$ cat src/rtl/normalize_pipe_pkg.sv
// Shared helpers for the pipelined leading-zero normalizer.
package normalize_pipe_pkg;

  // Smallest r such that 2**r >= n.
  function automatic int ceil_log2(input int n);
    int r;
    r = 0;
    for (int i = 0; i < 31; i++) begin
      if ((32'sd1 <<< i) < n) begin
        r = i + 1;
      end else begin
        r = r;
      end
    end
    return r;
  endfunction

  // Number of register stages needed to cover logw shift levels.
  function automatic int num_stages(input int logw, input int lps);
    return (logw + lps - 32'sd1) / lps;
  endfunction

endpackage

$ cat src/rtl/normalize_pipe_if.sv
// Input/output handshake bundle of the normalizer.
interface normalize_pipe_if #(
  parameter int WIDTH = 32,
  parameter int TAG_W = 4
);
  import normalize_pipe_pkg::*;

  localparam int LOGW = ceil_log2(WIDTH);

  logic             in_valid;
  logic             in_ready;
  logic [WIDTH-1:0] in_data;
  logic [TAG_W-1:0] in_tag;
  logic             out_valid;
  logic             out_ready;
  logic [WIDTH-1:0] out_data;
  logic [LOGW-1:0]  out_dist;
  logic             out_zero;
  logic [TAG_W-1:0] out_tag;

  // Producer/consumer side (upstream stage and rounding stage).
  modport master (
    output in_valid, in_data, in_tag, out_ready,
    input  in_ready, out_valid, out_data, out_dist, out_zero, out_tag
  );

  // The normalizer itself.
  modport slave (
    input  in_valid, in_data, in_tag, out_ready,
    output in_ready, out_valid, out_data, out_dist, out_zero, out_tag
  );
endinterface

$ cat src/rtl/normalize_pipe_stage.sv
// One pipeline stage: a few shift levels followed by the stage register set.
module normalize_pipe_stage
  import normalize_pipe_pkg::*;
#(
  parameter int WIDTH       = 32,
  parameter int TAG_W       = 4,
  parameter int FIRST_LEVEL = 4,
  parameter int NUM_LEVELS  = 2
) (
  input  logic                        i_clk,
  input  logic                        i_reset_n,
  input  logic                        i_flush,
  input  logic                        i_adv,
  input  logic                        i_valid,
  input  logic [WIDTH-1:0]            i_data,
  input  logic [ceil_log2(WIDTH)-1:0] i_dist,
  input  logic                        i_zero,
  input  logic [TAG_W-1:0]            i_tag,
  output logic                        o_valid,
  output logic [WIDTH-1:0]            o_data,
  output logic [ceil_log2(WIDTH)-1:0] o_dist,
  output logic                        o_zero,
  output logic [TAG_W-1:0]            o_tag
);
  localparam int LOGW = ceil_log2(WIDTH);

  logic [LOGW-1:0]  w_dist;
  logic [WIDTH-1:0] w_data;

  logic             r_valid;
  logic [WIDTH-1:0] r_data;
  logic [LOGW-1:0]  r_dist;
  logic             r_zero;
  logic [TAG_W-1:0] r_tag;

  // Level chain, MSB level first: shift by 2^k when the top 2^k bits are clear.
  for (genvar i = 0; i < NUM_LEVELS; i++) begin : g_lvl
    localparam int SH = 1 << (FIRST_LEVEL - i);
    logic [WIDTH-1:0] w_in;
    logic [WIDTH-1:0] w_out;
    logic             w_hit;
    if (i == 0) begin : g_first
      assign w_in = i_data;
    end else begin : g_next
      assign w_in = g_lvl[i-1].w_out;
    end
    assign w_hit = (w_in[WIDTH-1 -: SH] == {SH{1'b0}});
    assign w_out = w_hit ? (w_in << SH) : w_in;
  end

  assign w_data = g_lvl[NUM_LEVELS-1].w_out;

  // Distance bits owned by this stage come from its levels; the rest pass through
  // (incoming bits at this stage's levels are still zero, so OR-ing is exact).
  for (genvar b = 0; b < LOGW; b++) begin : g_dist
    if ((b <= FIRST_LEVEL) && (b > FIRST_LEVEL - NUM_LEVELS)) begin : g_own
      assign w_dist[b] = i_dist[b] | g_lvl[FIRST_LEVEL-b].w_hit;
    end else begin : g_pass
      assign w_dist[b] = i_dist[b];
    end
  end

  // Stage registers: reset clears everything, flush drops the valid bit, advance loads.
  always_ff @(posedge i_clk) begin
    if (!i_reset_n) begin
      r_valid <= 1'b0;
      r_data  <= {WIDTH{1'b0}};
      r_dist  <= {LOGW{1'b0}};
      r_zero  <= 1'b0;
      r_tag   <= {TAG_W{1'b0}};
    end else if (i_flush) begin
      r_valid <= 1'b0;
    end else if (i_adv) begin
      r_valid <= i_valid;
      r_data  <= w_data;
      r_dist  <= w_dist;
      r_zero  <= i_zero;
      r_tag   <= i_tag;
    end else begin
      r_valid <= r_valid;
    end
  end

  assign o_valid = r_valid;
  assign o_data  = r_data;
  assign o_dist  = r_dist;
  assign o_zero  = r_zero;
  assign o_tag   = r_tag;
endmodule

$ cat src/rtl/normalize_pipe.sv
// Pipelined leading-zero normalizer: stage chain, ready chain and flush fan-out.
module normalize_pipe
  import normalize_pipe_pkg::*;
#(
  parameter int WIDTH            = 32,
  parameter int LEVELS_PER_STAGE = 2,
  parameter int TAG_W            = 4
) (
  input  logic             clk,
  input  logic             reset_n,
  input  logic             flush,
  normalize_pipe_if.slave  bus
);
  localparam int LOGW   = ceil_log2(WIDTH);
  localparam int STAGES = num_stages(LOGW, LEVELS_PER_STAGE);

  // Index 0 is the pipe input, index s+1 is the register output of stage s.
  logic             w_valid [0:STAGES];
  logic [WIDTH-1:0] w_data  [0:STAGES];
  logic [LOGW-1:0]  w_dist  [0:STAGES];
  logic             w_zero  [0:STAGES];
  logic [TAG_W-1:0] w_tag   [0:STAGES];
  logic [STAGES-1:0] w_adv;

  assign w_valid[0] = bus.in_valid;
  assign w_data[0]  = bus.in_data;
  assign w_dist[0]  = {LOGW{1'b0}};
  assign w_zero[0]  = (bus.in_data == {WIDTH{1'b0}});
  assign w_tag[0]   = bus.in_tag;

  // Ready chain flattened: a stage advances if it or any later stage is empty,
  // or the consumer takes the result.
  always_comb begin
    w_adv = {STAGES{1'b0}};
    for (int i = 0; i < STAGES; i++) begin
      logic v_acc;
      v_acc = bus.out_ready;
      for (int j = i + 1; j <= STAGES; j++) begin
        v_acc = v_acc | ~w_valid[j];
      end
      w_adv[i] = v_acc;
    end
  end

  for (genvar s = 0; s < STAGES; s++) begin : g_stage
    localparam int FIRST = LOGW - 1 - s * LEVELS_PER_STAGE;
    localparam int NUM   = (FIRST + 1 < LEVELS_PER_STAGE) ? (FIRST + 1) : LEVELS_PER_STAGE;
    normalize_pipe_stage #(
      .WIDTH       (WIDTH),
      .TAG_W       (TAG_W),
      .FIRST_LEVEL (FIRST),
      .NUM_LEVELS  (NUM)
    ) u_stage (
      .i_clk     (clk),
      .i_reset_n (reset_n),
      .i_flush   (flush),
      .i_adv     (w_adv[s]),
      .i_valid   (w_valid[s]),
      .i_data    (w_data[s]),
      .i_dist    (w_dist[s]),
      .i_zero    (w_zero[s]),
      .i_tag     (w_tag[s]),
      .o_valid   (w_valid[s+1]),
      .o_data    (w_data[s+1]),
      .o_dist    (w_dist[s+1]),
      .o_zero    (w_zero[s+1]),
      .o_tag     (w_tag[s+1])
    );
  end

  assign bus.in_ready  = w_adv[0] & ~flush;
  assign bus.out_valid = w_valid[STAGES];
  assign bus.out_data  = w_data[STAGES];
  assign bus.out_dist  = w_dist[STAGES];
  assign bus.out_zero  = w_zero[STAGES];
  assign bus.out_tag   = w_tag[STAGES];
endmodule
$ cat src/flat_wrapper.sv
// flat-port wrapper written by rule: the top's interface ports become plain ports
module normalize_pipe_flat import normalize_pipe_pkg::*;
#(
  parameter int WIDTH            = 32,
  parameter int LEVELS_PER_STAGE = 2,
  parameter int TAG_W            = 4
)
  (clk, reset_n, flush, bus_in_valid, bus_in_data, bus_in_tag, bus_out_ready, bus_in_ready, bus_out_valid, bus_out_data, bus_out_dist, bus_out_zero, bus_out_tag);
  normalize_pipe_if #(.WIDTH(WIDTH), .TAG_W(TAG_W)) bus_i ();
  input  logic clk;
  input  logic reset_n;
  input  logic flush;
  input wire logic [$bits(bus_i.in_valid)-1:0] bus_in_valid;
  input wire logic [$bits(bus_i.in_data)-1:0] bus_in_data;
  input wire logic [$bits(bus_i.in_tag)-1:0] bus_in_tag;
  input wire logic [$bits(bus_i.out_ready)-1:0] bus_out_ready;
  output wire logic [$bits(bus_i.in_ready)-1:0] bus_in_ready;
  output wire logic [$bits(bus_i.out_valid)-1:0] bus_out_valid;
  output wire logic [$bits(bus_i.out_data)-1:0] bus_out_data;
  output wire logic [$bits(bus_i.out_dist)-1:0] bus_out_dist;
  output wire logic [$bits(bus_i.out_zero)-1:0] bus_out_zero;
  output wire logic [$bits(bus_i.out_tag)-1:0] bus_out_tag;
  assign bus_i.in_valid = bus_in_valid;
  assign bus_i.in_data = bus_in_data;
  assign bus_i.in_tag = bus_in_tag;
  assign bus_i.out_ready = bus_out_ready;
  assign bus_in_ready = bus_i.in_ready;
  assign bus_out_valid = bus_i.out_valid;
  assign bus_out_data = bus_i.out_data;
  assign bus_out_dist = bus_i.out_dist;
  assign bus_out_zero = bus_i.out_zero;
  assign bus_out_tag = bus_i.out_tag;
  normalize_pipe #(.WIDTH(WIDTH), .LEVELS_PER_STAGE(LEVELS_PER_STAGE), .TAG_W(TAG_W)) u_core (.clk(clk), .reset_n(reset_n), .flush(flush), .bus(bus_i));
endmodule
$ cat config.mk
export PLATFORM = ihp-sg13g2
export DESIGN_NAME = normalize_pipe_flat
export DESIGN_NICKNAME = d
export VERILOG_FILES = /design/src/rtl/normalize_pipe_pkg.sv /design/src/rtl/normalize_pipe_if.sv /design/src/rtl/normalize_pipe_stage.sv /design/src/rtl/normalize_pipe.sv /design/src/flat_wrapper.sv
export SDC_FILE = /design/constraint.sdc
export NUM_CORES = 1
export LEC_CHECK = 0
export BUFFER_PORTS_ARGS = -buffer_cell sg13g2_buf_2
export CAP_MARGIN = 10
export CELL_PAD_IN_SITES_DETAIL_PLACEMENT = 1
export CELL_PAD_IN_SITES_GLOBAL_PLACEMENT = 2
export CORE_MARGIN = 25
export CORE_UTILIZATION = 30
export DETAILED_ROUTE_END_ITERATION = 6
export PLACE_DENSITY_LB_ADDON = 0.1
export SLEW_MARGIN = 40
export SYNTH_ARGS = -nofsm -noshare
export SYNTH_HDL_FRONTEND = slang
export SYNTH_SLANG_ARGS = --single-unit
$ cat constraint.sdc
create_clock -name clk -period 1.35 [get_ports clk]
set_input_delay 0 -clock clk [delete_from_list [all_inputs] [get_ports clk]]
set_output_delay 0 -clock clk [all_outputs]
set_load 0.01 [all_outputs]
# --- Word level (Yosys, flattened, before mapping) ---
# Index checks and enable logic that the tools add are counted.
op_classes:
  reduce_logical: 9
  bitwise: 13
  mux: 5
op_table:
  columns: ["cell", "n"]
  rows:
  - ["32-bit 2-to-1 mux", 5]
  - ["32-bit logical NOT", 1]
  - ["16-bit logical NOT", 1]
  - ["8-bit logical NOT", 1]
  - ["1-bit inverter", 6]
  - ["1-bit bitwise OR", 6]
  - ["2-bit AND reduction", 3]
  - ["4-bit logical NOT", 1]
  - ["2-bit logical NOT", 1]
  - ["2-bit OR reduction", 1]
  - ["1-bit bitwise AND", 1]
word_totals:
  output_inout_bits: 44
  ff_bits: 125
  input_bits: 41
  wordCells: 42

# --- Longest topological paths before layout ---
# Gate-level depths: netlist of the first run.
logic_depth:
  depth_word: 5
  depth_mapped: 9
  ltp_nobuf: 6

# --- By module ---
# A second synthesis of the first run with hierarchy kept.
hier_totals:
  hier_cells: 823
  hier_area_um2: 13239.2
modules_own_cells:
  columns: ["mod", "seq_area_each_um2", "instances", "cells_each", "area_per_inst_um2"]
  rows:
  - ["normalize_pipe_stage (u_core.g_stage[1].u_stage)", 2106.5, 1, 302, 4955.0]
  - ["normalize_pipe_stage (u_core.g_stage[0].u_stage)", 2106.5, 1, 277, 4210.9]
  - ["normalize_pipe_stage (u_core.g_stage[2].u_stage)", 2106.5, 1, 227, 3830.2]
  - ["normalize_pipe", 0.0, 1, 17, 243.1]

# --- Least setup slack after synthesis of the first run ---
# No wires, ideal clock.
synth_timing:
  path_type: "reg-to-reg"
  startpoint: "reg u_core.g_stage[0].u_stage.r_data[31]"
  endpoint: "reg u_core.g_stage[1].u_stage.r_data[21]"
  n_path_buf: 3
  t_required_ns: 1.224
  setup_time_ns: 0.126
  arrival_time_ns: 1.043
  path_slack_ns: 0.180
  period_less_slack_ns: 1.170
  path_stages_with_launch: 9
  cell_sequence: "dfrbpq_1 or2_1 buf_2 a21o_1 buf_4 buf_2 mux2_1 a21oi_1 o21ai_1"
synth_between:
  elab_chain_len: 4
synth_lines:
  columns: ["item", "line_no", "text"]
  rows:
  - ["from (decl)", "normalize_pipe_stage.sv:31", "logic [WIDTH-1:0] r_data;"]
  - ["from (signal assigned)", "normalize_pipe_stage.sv:67", "r_data <= {WIDTH{1'b0}};"]
  - ["from (signal assigned)", "normalize_pipe_stage.sv:75", "r_data <= w_data;"]
  - ["4-bit logical NOT", "normalize_pipe_stage.sv:47", "assign w_hit = (w_in[WIDTH-1 -: SH] == {SH{1'b0}});"]
  - ["32-bit 2-to-1 mux *", "normalize_pipe_stage.sv:48", "assign w_out = w_hit ? (w_in << SH) : w_in;"]
  - ["2-bit logical NOT", "normalize_pipe_stage.sv:47", null]
  - ["32-bit 2-to-1 mux *", "normalize_pipe_stage.sv:48", null]
  - ["to (signal assigned)", "normalize_pipe_stage.sv:67", null]
  - ["to (signal assigned)", "normalize_pipe_stage.sv:75", null]
  - ["to (decl)", "normalize_pipe_stage.sv:31", null]
# Mark *: on every way between the ends. The rest lies on a longest branch, timed or not.
# A chain may end at the register's enable or synchronous reset.

# --- Final worst setup path of the first run ---
layout_timing:
  startpoint: "in bus_in_data[25]"
  endpoint: "reg u_core.g_stage[0].u_stage.r_data[9]"
layout_between:
  elab_chain_len: 4
layout_lines:
  columns: ["item", "line_no", "text"]
  rows:
  - ["from (decl)", "flat_wrapper.sv:14", "input wire logic [$bits(bus_i.in_data)-1:0] bus_in_data;"]
  - ["16-bit logical NOT", "normalize_pipe_stage.sv:47", null]
  - ["32-bit 2-to-1 mux *", "normalize_pipe_stage.sv:48", null]
  - ["8-bit logical NOT", "normalize_pipe_stage.sv:47", null]
  - ["32-bit 2-to-1 mux *", "normalize_pipe_stage.sv:48", null]
# Marks and branches as above.

==> out/metrics.yaml, run 1 <==
finish:
  postLayoutCoreUtil_pct: 40.96
  multi_input_area_mm2: 0.005510
  drive_above_1_share_pct: 16.45
  n_fill_cell: 2803
  fin_nets: 1128
  regArea_mm2: 0.006124
  syn2layout_area_growth_pct: 34.90
  num_antenna_cells: 0
sta:
  finalSetupViolations: 0
  fin_skew_ns: 0.007395
  report.final.slew_viol_count: 0
  period_needed_ns: 1.300
  fanout_violations: 1
  fin_crit_sh_pct: 96.30
  slew_headroom_pct: 86.82
  fmax_mhz: 769.2
  tightest_slew_ns: 0.3304
  setup_ws_ns: 0.05000
  hold_viol: 0
logic_synthesis:
  ys_types: 30
  synth_top_area_cell: "dfrbpq_1"
  synth_area_mm2: 0.01226
  ys_seq_area_share_pct: 49.93
  synth.most_common_cell: "dfrbpq_1"
  synth_flop_cell: "dfrbpq_1"
  yosysWarnings: 1
  syn_avg_cell_area_um2: 16.33
  synth_area_leaders: "dfrbpq_1 (50%), mux2_1 (7.1%), a21oi_1 (7.0%)"
  ys_top_cells_by_count: "dfrbpq_1 (125), nand2_1 (104), a21oi_1 (94)"
  synth_top_area_share_pct: 49.93
  syn_inst: 751
  synth_seq_cells: 125
global_routing:
  grt_pass1_vias: 6787
  grt_use_total_pct: 6.469
  grt_max_degree: 17
  antenna_found_initial: 0
  grt_pass1_wl_um: 48200
  grt_overflow_total: 0
worst_setup_path:
  path_class: "input pin to flop"
  cp.required_ns: 1.59
  arrival_ns: 1.54
  r2r_cells: 6
  worstPathCellList: "dlygate4sd3_1 -> buf_2 -> nor4_2 -> nand3_1 -> buf_2 -> a21o_1 -> a21oi_1 -> dlygate4sd3_1 -> o21ai_1"
  crit_start: "bus_in_data[25]"
  r2r_start: "u_core.g_stage[0].u_stage.o_data[26]"
  r2r-end: "u_core.g_stage[1].u_stage.o_data[9]"
  ff2ff_setup_slack_ns: 0.13
  crit_path_end_kind: "flop"
  critPathMaxFanout: 3
  cp_slowest_cell: "dlygate4sd3_1"
  cp-endpoint: "u_core.g_stage[0].u_stage.o_data[9]"
  cpPeakStageDelay_ns: 0.37
  startpoint_type: "input pin"
pwr:
  seqPwrFrac_pct: 47.3
  switching_share_pct: 18.23
  power.switching_uw: 2071
  internal-power_uw: 9287
  p_per_area_mw_per_mm2: 686.6
  power.leakage_uw: 1.504
  p_comb_share_pct: 9.1
  p_clk_share_pct: 43.6
  peakVddDrop_mv: 15.81
  total_power_uw: 11360
route:
  dr.first_iter.drc_count: 328
  via_count: 6254
  ant_nets: 0
  avgViaCountPerCell: 5.748
  wl_per_cell_um: 28.83
  drt_wl_total_um: 31370
  drc: 0
  dr.pass1.iters: 4
status:
  status: "finished, violations left"
  violations: "max-fanout violations"
floorplan:
  die_area_mm2: 0.06360
  rows: 53
  die_y_um: 252.2
  start_util_pct: 30.36
  taps: 0
  die_w_um: 252.2
  io_pins: 85
  core-area_mm2: 0.04039
placed_design:
  io_buffers: 84
  gp_congestion: 0.5125
  hpwl_um: 24920
  dp_worst_setup_slack_ns: 0.04588
clock_network:
  cts_inserted_buffers: 49
  cts_root_buffer: "buf_8"
  clk_pin_slew_ns: 0.02
  htree_levels: 5
  clkLatencyLatePin_ns: 0.37
  cts_tree: "done"
  cts.sinks: 125
  cts.path.max_buffers: 3
worst_hold_path:
  hold_class: "input pin to flop"
flow_run:
  maxCapViolCount: 0
[power groups by stage]
stage	clock [µW]	combinational [µW]	sequential, µW
5_1_grt	5230	1140	5390
3_5_place_dp	0	956	5420
2_1_floorplan	0	622	5360
3_3_place_gp	0	941	5410
6_report	4960	1030	5370
4_1_cts	5040	1030	5380
[final cells by class]
type,instances,area share (%)
flip-flops and latches,125,37.01
clock inverters,3,0.09871
inverters,22,0.7238
repair buffers,220,14.28
multi-input cells,544,33.31
clock buffers,49,9.092
tie cells,125,5.484
[logic make-up (layout without fill, tap and decap cells)]
logic type             after synthesis  count (layout)  synth area share (%)
other                                1             125               0.05918
AO/OA/AOI/OAI                      182             182                 14.07
AND/OR/NAND/NOR                    304             304                 20.57
buffers and inverters               81             294                 5.164
flip-flops                         125             125                 49.93
multiplexers                        58              58                 10.21
[sequential cells by signal (all words and copies together), names as in the netlist]
| signal | cells |
|---|---|
| u_core.g_stage.u_stage.o_dist | 11 |
| u_core.g_stage.u_stage.o_data | 96 |
| u_core.g_stage.u_stage.o_zero | 3 |
| u_core.g_stage.u_stage.o_valid | 3 |
| u_core.g_stage.u_stage.o_tag | 12 |
[what timing repair did]
action                                  CTS  global route
hold buffers                             42             0
pin swaps                                 0             4
endpoints found under the setup margin    1            15
setup buffers                             0             9
resized for setup                         2             6
hold endpoints to repair                 40             0
[how the worst min path moves through the flow]
stage	from	end	slack (ns)	depth (start not counted)
after global placement	bus_in_tag[0]	u_core.g_stage[0].u_stage.o_tag[0]	0.17	3
after floorplan	bus_in_valid	u_core.g_stage[0].u_stage.o_valid	0.09	2
after detailed placement	bus_in_valid	u_core.g_stage[0].u_stage.o_valid	0.18	3
after CTS	bus_in_data[21]	u_core.g_stage[0].u_stage.o_data[29]	0.002	5
final	bus_in_data[21]	u_core.g_stage[0].u_stage.o_data[29]	0.02	5
after global routing	bus_in_data[21]	u_core.g_stage[0].u_stage.o_data[29]	0.04	5
[routing by layer]
layer	routed length (µm)	global-route usage, %	vias to the layer above
Metal5	0	0	-
Metal4	387	0	0
Metal3	14830	11.20	98
Metal2	16150	15.03	2898
Metal1	-	-	3258
[critical path, delay by kind of cell]
family                 cells  cell delay (ns)
buffers and inverters      4             0.95
and+or+nand+nor            2             0.34
AOI/OAI and AO/OA          3             0.24
[stage by stage]
stage	hold slack, ns	instance area [µm²]	TNS, ns	cells
4_1_cts	0.001736	16460	0	1079
3_5_place_dp	0.1762	14250	0	985
6_report	0.02093	16540	0	1088
2_1_floorplan	0.09454	13160	0	875
5_1_grt	0.03824	16540	-0.02653	1088
3_3_place_gp	0.1726	14250	0	985
[cells in the final DEF (no fill, tap or decap), types with 3 or more instances in the layout]
cell             n
mux2_1          48
nand3_1         24
mux4_1          10
a22oi_1          6
nand2b_1        25
o21ai_1         68
nor2_1          77
buf_1           62
dfrbpq_1       125
nor4_1           6
buf_8           42
nand2_1        103
a21o_1           6
inv_1           25
nand4_1          4
dlygate4sd3_1   42
a21oi_1         94
buf_2           99
or2_1            3
buf_4            8
nor3_1          42
and2_1           6
nor4_2           4
buf_16          16
tiehi          125
a221oi_1         6
nor2_2           3
(Power assumes the default switching activity.)
==> run 2, diff against run 1 <==
clock period = 1.2 ns   (was 1.35 ns; I/O delays follow)
==> run 2 against run 1 <==
Against the previous run: the flow still finishes with violations (max-fanout violations); flip-flop and latch count stayed put; non-clock buffer count grew 24; register-to-register slack lost 0.09 ns; critical path type is now flop to flop; critical endpoint is now u_core.g_stage[0].u_stage.o_zero; highest routed layer unchanged.
==> out/metrics.yaml, run 2 (synthesis results as in run 1) <==
sta:
  whs_ns: 0.01367  # was 0.02093 ns
  hold_viol: 0  # unchanged
  fin_skew_ns: 0.006581  # was 0.007395 ns
  slew_headroom_pct: 87.50  # was 86.82%
  tightest_slew_ns: 0.3134  # was 0.3304 ns
  fmax_mhz: 859.7
  finalSetupViolations: 0  # unchanged
  rsz0062_at_grt: "true"
  fin_crit_sh_pct: 96.93
  fanout_violations: 1  # unchanged
  report.final.slew_viol_count: 0  # unchanged
  period_needed_ns: 1.163
finish:
  fin_nets: 1152  # was 1128
  syn2layout_area_growth_pct: 38.60  # was 34.90%
  largest_reg_flops: 96  # unchanged
  multi_input_area_mm2: 0.005565  # was 0.005510 mm²
  regArea_mm2: 0.006134  # was 0.006124 mm²
  n_fill_cell: 2814  # was 2803
  drive_above_1_share_pct: 18.97  # was 16.45%
  layout_commonest_cell: "tiehi"
  final_cell_mix: "tiehi (125), dfrbpq_1 (119), nand2_1 (103)"  # was dfrbpq_1 (125), tiehi (125), nand2_1 (103)
  num_antenna_cells: 0  # unchanged
status:
  status: "finished, violations left"  # unchanged
  violations: "max-fanout violations"  # unchanged
flow_run:
  maxCapViolCount: 0  # unchanged
clock_network:
  htree_levels: 5  # unchanged
  clkLatencyLatePin_ns: 0.37  # about the same
  cts.path.max_buffers: 3  # unchanged
  cts.sinks: 125  # unchanged
  cts_inserted_buffers: 49  # unchanged
  cts_tree: "done"  # unchanged
  cts_root_buffer: "buf_8"  # unchanged
  clk_pin_slew_ns: 0.03  # was 0.02 ns
placed_design:
  hpwl_um: 25150  # was 24920 µm
  io_buffers: 84  # unchanged
  gp_congestion: 0.5252  # was 0.5125
floorplan:
  io_pins: 85  # unchanged
  rows: 53  # unchanged
  die_area_mm2: 0.06360  # unchanged
  die_y_um: 252.2  # unchanged
  core-area_mm2: 0.04039  # unchanged
  taps: 0  # unchanged
  die_w_um: 252.2  # unchanged
  start_util_pct: 30.36  # unchanged
route:
  drc: 0  # unchanged
  ant_nets: 0  # unchanged
  wl_per_cell_um: 28.09  # was 28.83 µm
  dr.pass1.iters: 4  # unchanged
  via_count: 6162  # was 6254
  avgViaCountPerCell: 5.541  # was 5.748
  drt_wl_total_um: 31240  # was 31370 µm
  dr.first_iter.drc_count: 242  # was 328
worst_setup_path:
  cp-endpoint: "u_core.g_stage[0].u_stage.o_zero"  # was u_core.g_stage[0].u_stage.o_data[9]
  r2r_start: "u_core.g_stage[1].u_stage.o_valid"  # was u_core.g_stage[0].u_stage.o_data[26]
  r2r-end: "u_core.g_stage[0].u_stage.o_zero"  # was u_core.g_stage[1].u_stage.o_data[9]
  path_class: "flop to flop"  # was input pin to flop
  critPathMaxFanout: 4  # was 3
  cp.required_ns: 1.45  # was 1.59 ns
  r2r_cells: 8  # was 6
  arrival_ns: 1.41  # was 1.54 ns
  crit_start: "u_core.g_stage[1].u_stage.o_valid"  # was bus_in_data[25]
  startpoint_type: "flop"  # was input pin
  ff2ff_setup_slack_ns: 0.04  # was 0.13 ns
  crit_path_end_kind: "flop"  # unchanged
pwr:
  peakVddDrop_mv: 20.31  # was 15.81 mV
  p_per_area_mw_per_mm2: 753.1  # was 686.6 mW/mm²
  power.leakage_uw: 1.476  # was 1.504 µW
  total_power_uw: 12800  # was 11360 µW
global_routing:
  antenna_found_initial: 0  # unchanged
  grt_overflow_total: 0  # unchanged
  grt_pass1_vias: 6984  # was 6787
  grt_pass1_wl_um: 48320  # was 48200 µm
  grt_max_degree: 17  # unchanged
  grt_use_total_pct: 6.497  # was 6.469%
worst_hold_path:
  hold_class: "input pin to flop"  # unchanged
==> run 2: repair_timing <==
action,4_1_cts,5_1_grt
gates cloned,0,0
hold endpoints to repair,39,0
gates resized for setup,6,33
hold buffers,40,0
setup buffers,2,11
pin swaps,1,9
endpoints found under the setup margin,14,66
==> run 2: power breakdown <==
group	total, µW	internal, µW	switching [µW]
sequential	6040	5910	128
clock	5530	3950	1580
combinational	1230	640	589
total	12800	10500	2300
==> run 2: worst min path at each step <==
stage	from	endpoint	slack, ns	cells after the start
CTS	bus_in_data[9]	u_core.g_stage[0].u_stage.o_data[25]	0.003	4
global placement	bus_in_valid	u_core.g_stage[0].u_stage.o_valid	0.16	3
floorplan	bus_in_valid	u_core.g_stage[0].u_stage.o_valid	0.09	2
finish	bus_in_data[9]	u_core.g_stage[0].u_stage.o_data[25]	0.01	4
detailed placement	bus_in_valid	u_core.g_stage[0].u_stage.o_valid	0.18	3
global route	bus_in_data[9]	u_core.g_stage[0].u_stage.o_data[25]	0.02	4
==> run 2: layer usage <==
layer,routed length (µm),global-route usage (%),vias to the layer above,part of all wire (%)
Metal5,0,0,-,0
Metal1,-,-,3319,-
Metal4,580,0.1665,0,1.9
Metal3,14450,11.02,72,46
Metal2,16210,15.21,2771,52
==> run 2: stage by stage <==
step / worst slack (ns) / util [%] / area [µm²] / TNS, ns / std cells
floorplan: 0.03033 / - / 13160 / 0 / 875
global placement: -0.009726 / 36.02 / 14550 / -0.009726 / 1007
detailed placement: -0.07907 / 36.06 / 14560 / -0.4694 / 1009
CTS: 0.0005862 / 41.53 / 16770 / 0 / 1102
global route: -0.02450 / 42.08 / 17000 / -0.07789 / 1112
finish: 0.03684 / 42.08 / 17000 / 0 / 1112
==> run 2: cell type report <==
cell class                      count  share of cell area (%)
Clock inverter                      3                 0.09607
Clock buffer                       49                   8.849
Inverter                           22                  0.7152
Tie cell                          125                   5.337
Timing Repair Buffer              244                   16.17
Multi-Input combinational cell    544                   32.74
Sequential cell                   125                   36.09
==> run 2: critical path: stages, from the launching register on <==
cell      delay [ns]
dfrbpq_2        0.19
and2_1          0.09
a21o_1          0.15
buf_1           0.09
buf_1           0.10
nor4_2          0.21
buf_2           0.13
a21oi_1         0.03
nor2_1          0.05
==> run 3, diff against run 2 <==
RECOVER_POWER = 50   (was unset)
clock period = 1 ns   (was 1.2 ns; I/O delays follow)
==> run 3 against run 2 <==
Against the previous run: cell area up 12%; fmax rose by 5.9%; the flow finishes with violations (negative hold slack, max-fanout violations, negative setup slack); global-route usage grew 0.18 points; flip-flop and latch count unchanged; first-iteration DRC count up 42%; critical endpoint is now u_core.g_stage[0].u_stage.o_data[28]; critical path depth did not move; sequential power up 20%; largest power group unchanged; total power is 24% higher; utilization is 5.2 points higher; clock power grew 20%; clock skew is essentially flat; cell count grew 6.4%; largest cell class unchanged.
==> out/metrics.yaml, run 3 (synthesis results as in run 1) <==
clock_network:
  clkLatencyLatePin_ns: 0.37  # about the same
  cts_root_buffer: "buf_8"  # unchanged
  cts.path.max_buffers: 3  # unchanged
  cts_inserted_buffers: 49  # unchanged
  htree_levels: 5  # unchanged
  cts_tree: "done"  # unchanged
  cts.sinks: 125  # unchanged
  clk_pin_slew_ns: 0.02  # was 0.03 ns
global_routing:
  grt_max_degree: 17  # unchanged
  grt_pass1_vias: 7265  # was 6984
  grt_use_total_pct: 6.678  # was 6.497%
  grt_pass1_wl_um: 49940  # was 48320 µm
  grt_overflow_total: 0  # unchanged
  antenna_found_initial: 0  # unchanged
pwr:
  power.switching_uw: 2886  # was 2298 µW
  switching_share_pct: 18.24  # was 17.95%
  peakVddDrop_mv: 24.49  # was 20.31 mV
  seqPwrFrac_pct: 45.8  # was 47.2%
  internal-power_uw: 12940  # was 10500 µW
  p_comb_share_pct: 12.1  # was 9.6%
  p_clk_share_pct: 42.1  # was 43.2%
  power.leakage_uw: 1.382  # was 1.476 µW
  p_per_area_mw_per_mm2: 829.0  # was 753.1 mW/mm²
route:
  dr_wl_metal3_um: 14500  # was 14450 µm
  via_count: 6481  # was 6162
  drc: 0  # unchanged
  top_layer: "Metal4"  # unchanged
  dr.pass1.iters: 4  # unchanged
  ant_nets: 0  # unchanged
  avgViaCountPerCell: 5.478  # was 5.541
  dr_wl_metal4_um: 732  # was 580 µm
  wl_per_cell_um: 27.44  # was 28.09 µm
  dr.first_iter.drc_count: 344  # was 242
  drt_wl_total_um: 32460  # was 31240 µm
  wl_metal2_um: 17230  # was 16210 µm
worst_setup_path:
  crit_path_end_kind: "flop"  # unchanged
  r2r_cells: 8  # unchanged
  path_class: "flop to flop"  # unchanged
  critPathMaxFanout: 8  # was 4
  cp.required_ns: 1.24  # was 1.45 ns
  startpoint_type: "flop"  # unchanged
  arrival_ns: 1.34  # was 1.41 ns
placed_design:
  gp_congestion: 0.5292  # was 0.5252
  dp_worst_setup_slack_ns: -0.1605  # was -0.07907 ns
  dp_cells: 1078  # was 1009
  hpwl_um: 26050  # was 25150 µm
  io_buffers: 84  # unchanged
sta:
  period_needed_ns: 1.098  # was 1.163 ns
  fanout_violations: 1  # unchanged
  finalSetupViolations: 49  # was 0
  slew_headroom_pct: 90.70  # was 87.50%
  fin_crit_sh_pct: 109.8  # was 96.93%
  setup_ws_ns: -0.09828  # was 0.03684 ns
  fmax_mhz: 910.5  # was 859.7 MHz
  fin_skew_ns: 0.006724  # was 0.006581 ns
  whs_ns: -0.009866  # was 0.01367 ns
  rsz0062_at_grt: "true"  # unchanged
  report.final.slew_viol_count: 0  # unchanged
  hold_viol: 1  # was 0
  tightest_slew_ns: 0.2332  # was 0.3134 ns
finish:
  largest_reg_flops: 96  # unchanged
  final_cell_mix: "buf_1 (128), tiehi (125), dfrbpq_1 (119)"  # was tiehi (125), dfrbpq_1 (119), nand2_1 (103)
  layout_commonest_cell: "buf_1"  # was tiehi
  fin_cells: 1183  # was 1112
  fin_nets: 1220  # was 1152
  drive_above_1_share_pct: 30.01  # was 18.97%
  multi_input_area_mm2: 0.006133  # was 0.005565 mm²
  regArea_mm2: 0.006134  # unchanged
  syn2layout_area_growth_pct: 55.64  # was 38.60%
  num_antenna_cells: 0  # unchanged
  n_fill_cell: 2718  # was 2814
worst_hold_path:
  holdPathStages: 6  # was 4
  hold_class: "input pin to flop"  # unchanged
floorplan:
  die_y_um: 252.2  # unchanged
  taps: 0  # unchanged
  start_util_pct: 30.36  # unchanged
  die_area_mm2: 0.06360  # unchanged
  die_w_um: 252.2  # unchanged
  core-area_mm2: 0.04039  # unchanged
  rows: 53  # unchanged
  io_pins: 85  # unchanged
status:
  violations: "negative hold slack, max-fanout violations, negative setup slack"  # was max-fanout violations
  status: "finished, violations left"  # unchanged
flow_run:
  maxCapViolCount: 0  # unchanged
run 3: timing repair:
action                                  in CTS  in global routing
setup buffers                                5                 10
resized for setup                           97                113
hold endpoints to repair                    39                  2
pin swaps                                   34                 39
endpoints found under the setup margin      88                106
cloned                                       0                  0
hold buffers                                35                  2
run 3: power by group through the flow:
| stage | Sequential [µW] | Clock [µW] | Combinational [µW] |
|---|---|---|---|
| 4_1_cts | 7250 | 6760 | 1750 |
| 6_report | 7250 | 6660 | 1910 |
| 3_3_place_gp | 7290 | 0 | 1490 |
| 2_1_floorplan | 7240 | 0 | 892 |
| 5_1_grt | 7280 | 7040 | 2070 |
| 3_5_place_dp | 7300 | 0 | 1520 |
run 3: metal layers:
metal / track usage [%] / vias up
Metal3: 11.07 / 91
Metal2: 16.13 / 2932
Metal5: 0 / -
Metal4: 0 / 0
Metal1: - / 3458
run 3: critical path: stages, from the launching register on:
cell	delay, ns
dfrbpq_2	0.18
nor2b_2	0.10
a21o_2	0.17
buf_2	0.10
buf_8	0.08
buf_16	0.08
buf_16	0.07
nor3_2	0.10
a21oi_1	0.09
run 3: through the flow:
stage               power (µW)  cell area (µm²)  util (%)  setup TNS [ns]  hold slack, ns
floorplan                 8137            13360         -          -1.981         0.09454
global placement          8783            15500     38.36          -4.591          0.1658
detailed placement        8816            15500     38.36          -6.628          0.1719
CTS                      15760            18190     45.04          -1.837        0.001570
global route             16390            19090     47.26          -6.733         0.01789
finish                   15820            19090     47.26          -2.036       -0.009866
run 3: path summary, 6_finish.rpt:
check,startpoint,to,slack (ns)
worst max-delay path,u_core.g_stage[2].u_stage.o_valid,u_core.g_stage[0].u_stage.o_data[28],-0.1
worst min-delay path,bus_in_data[6],u_core.g_stage[0].u_stage.o_zero,-0.01
worst max register to register,u_core.g_stage[2].u_stage.o_valid,u_core.g_stage[0].u_stage.o_data[28],-0.1
worst min register to register,u_core.g_stage[2].u_stage.o_data[0],u_core.g_stage[2].u_stage.o_data[0],0.29
run 3: final cells by class:
cell class	instances	area share, %
multi-input cells	544	32.13
clock buffers	52	7.994
tie cells	125	4.753
repair buffers	312	22.17
inverters	22	0.7319
clock inverters	3	0.08555
flip-flops and latches	125	32.14
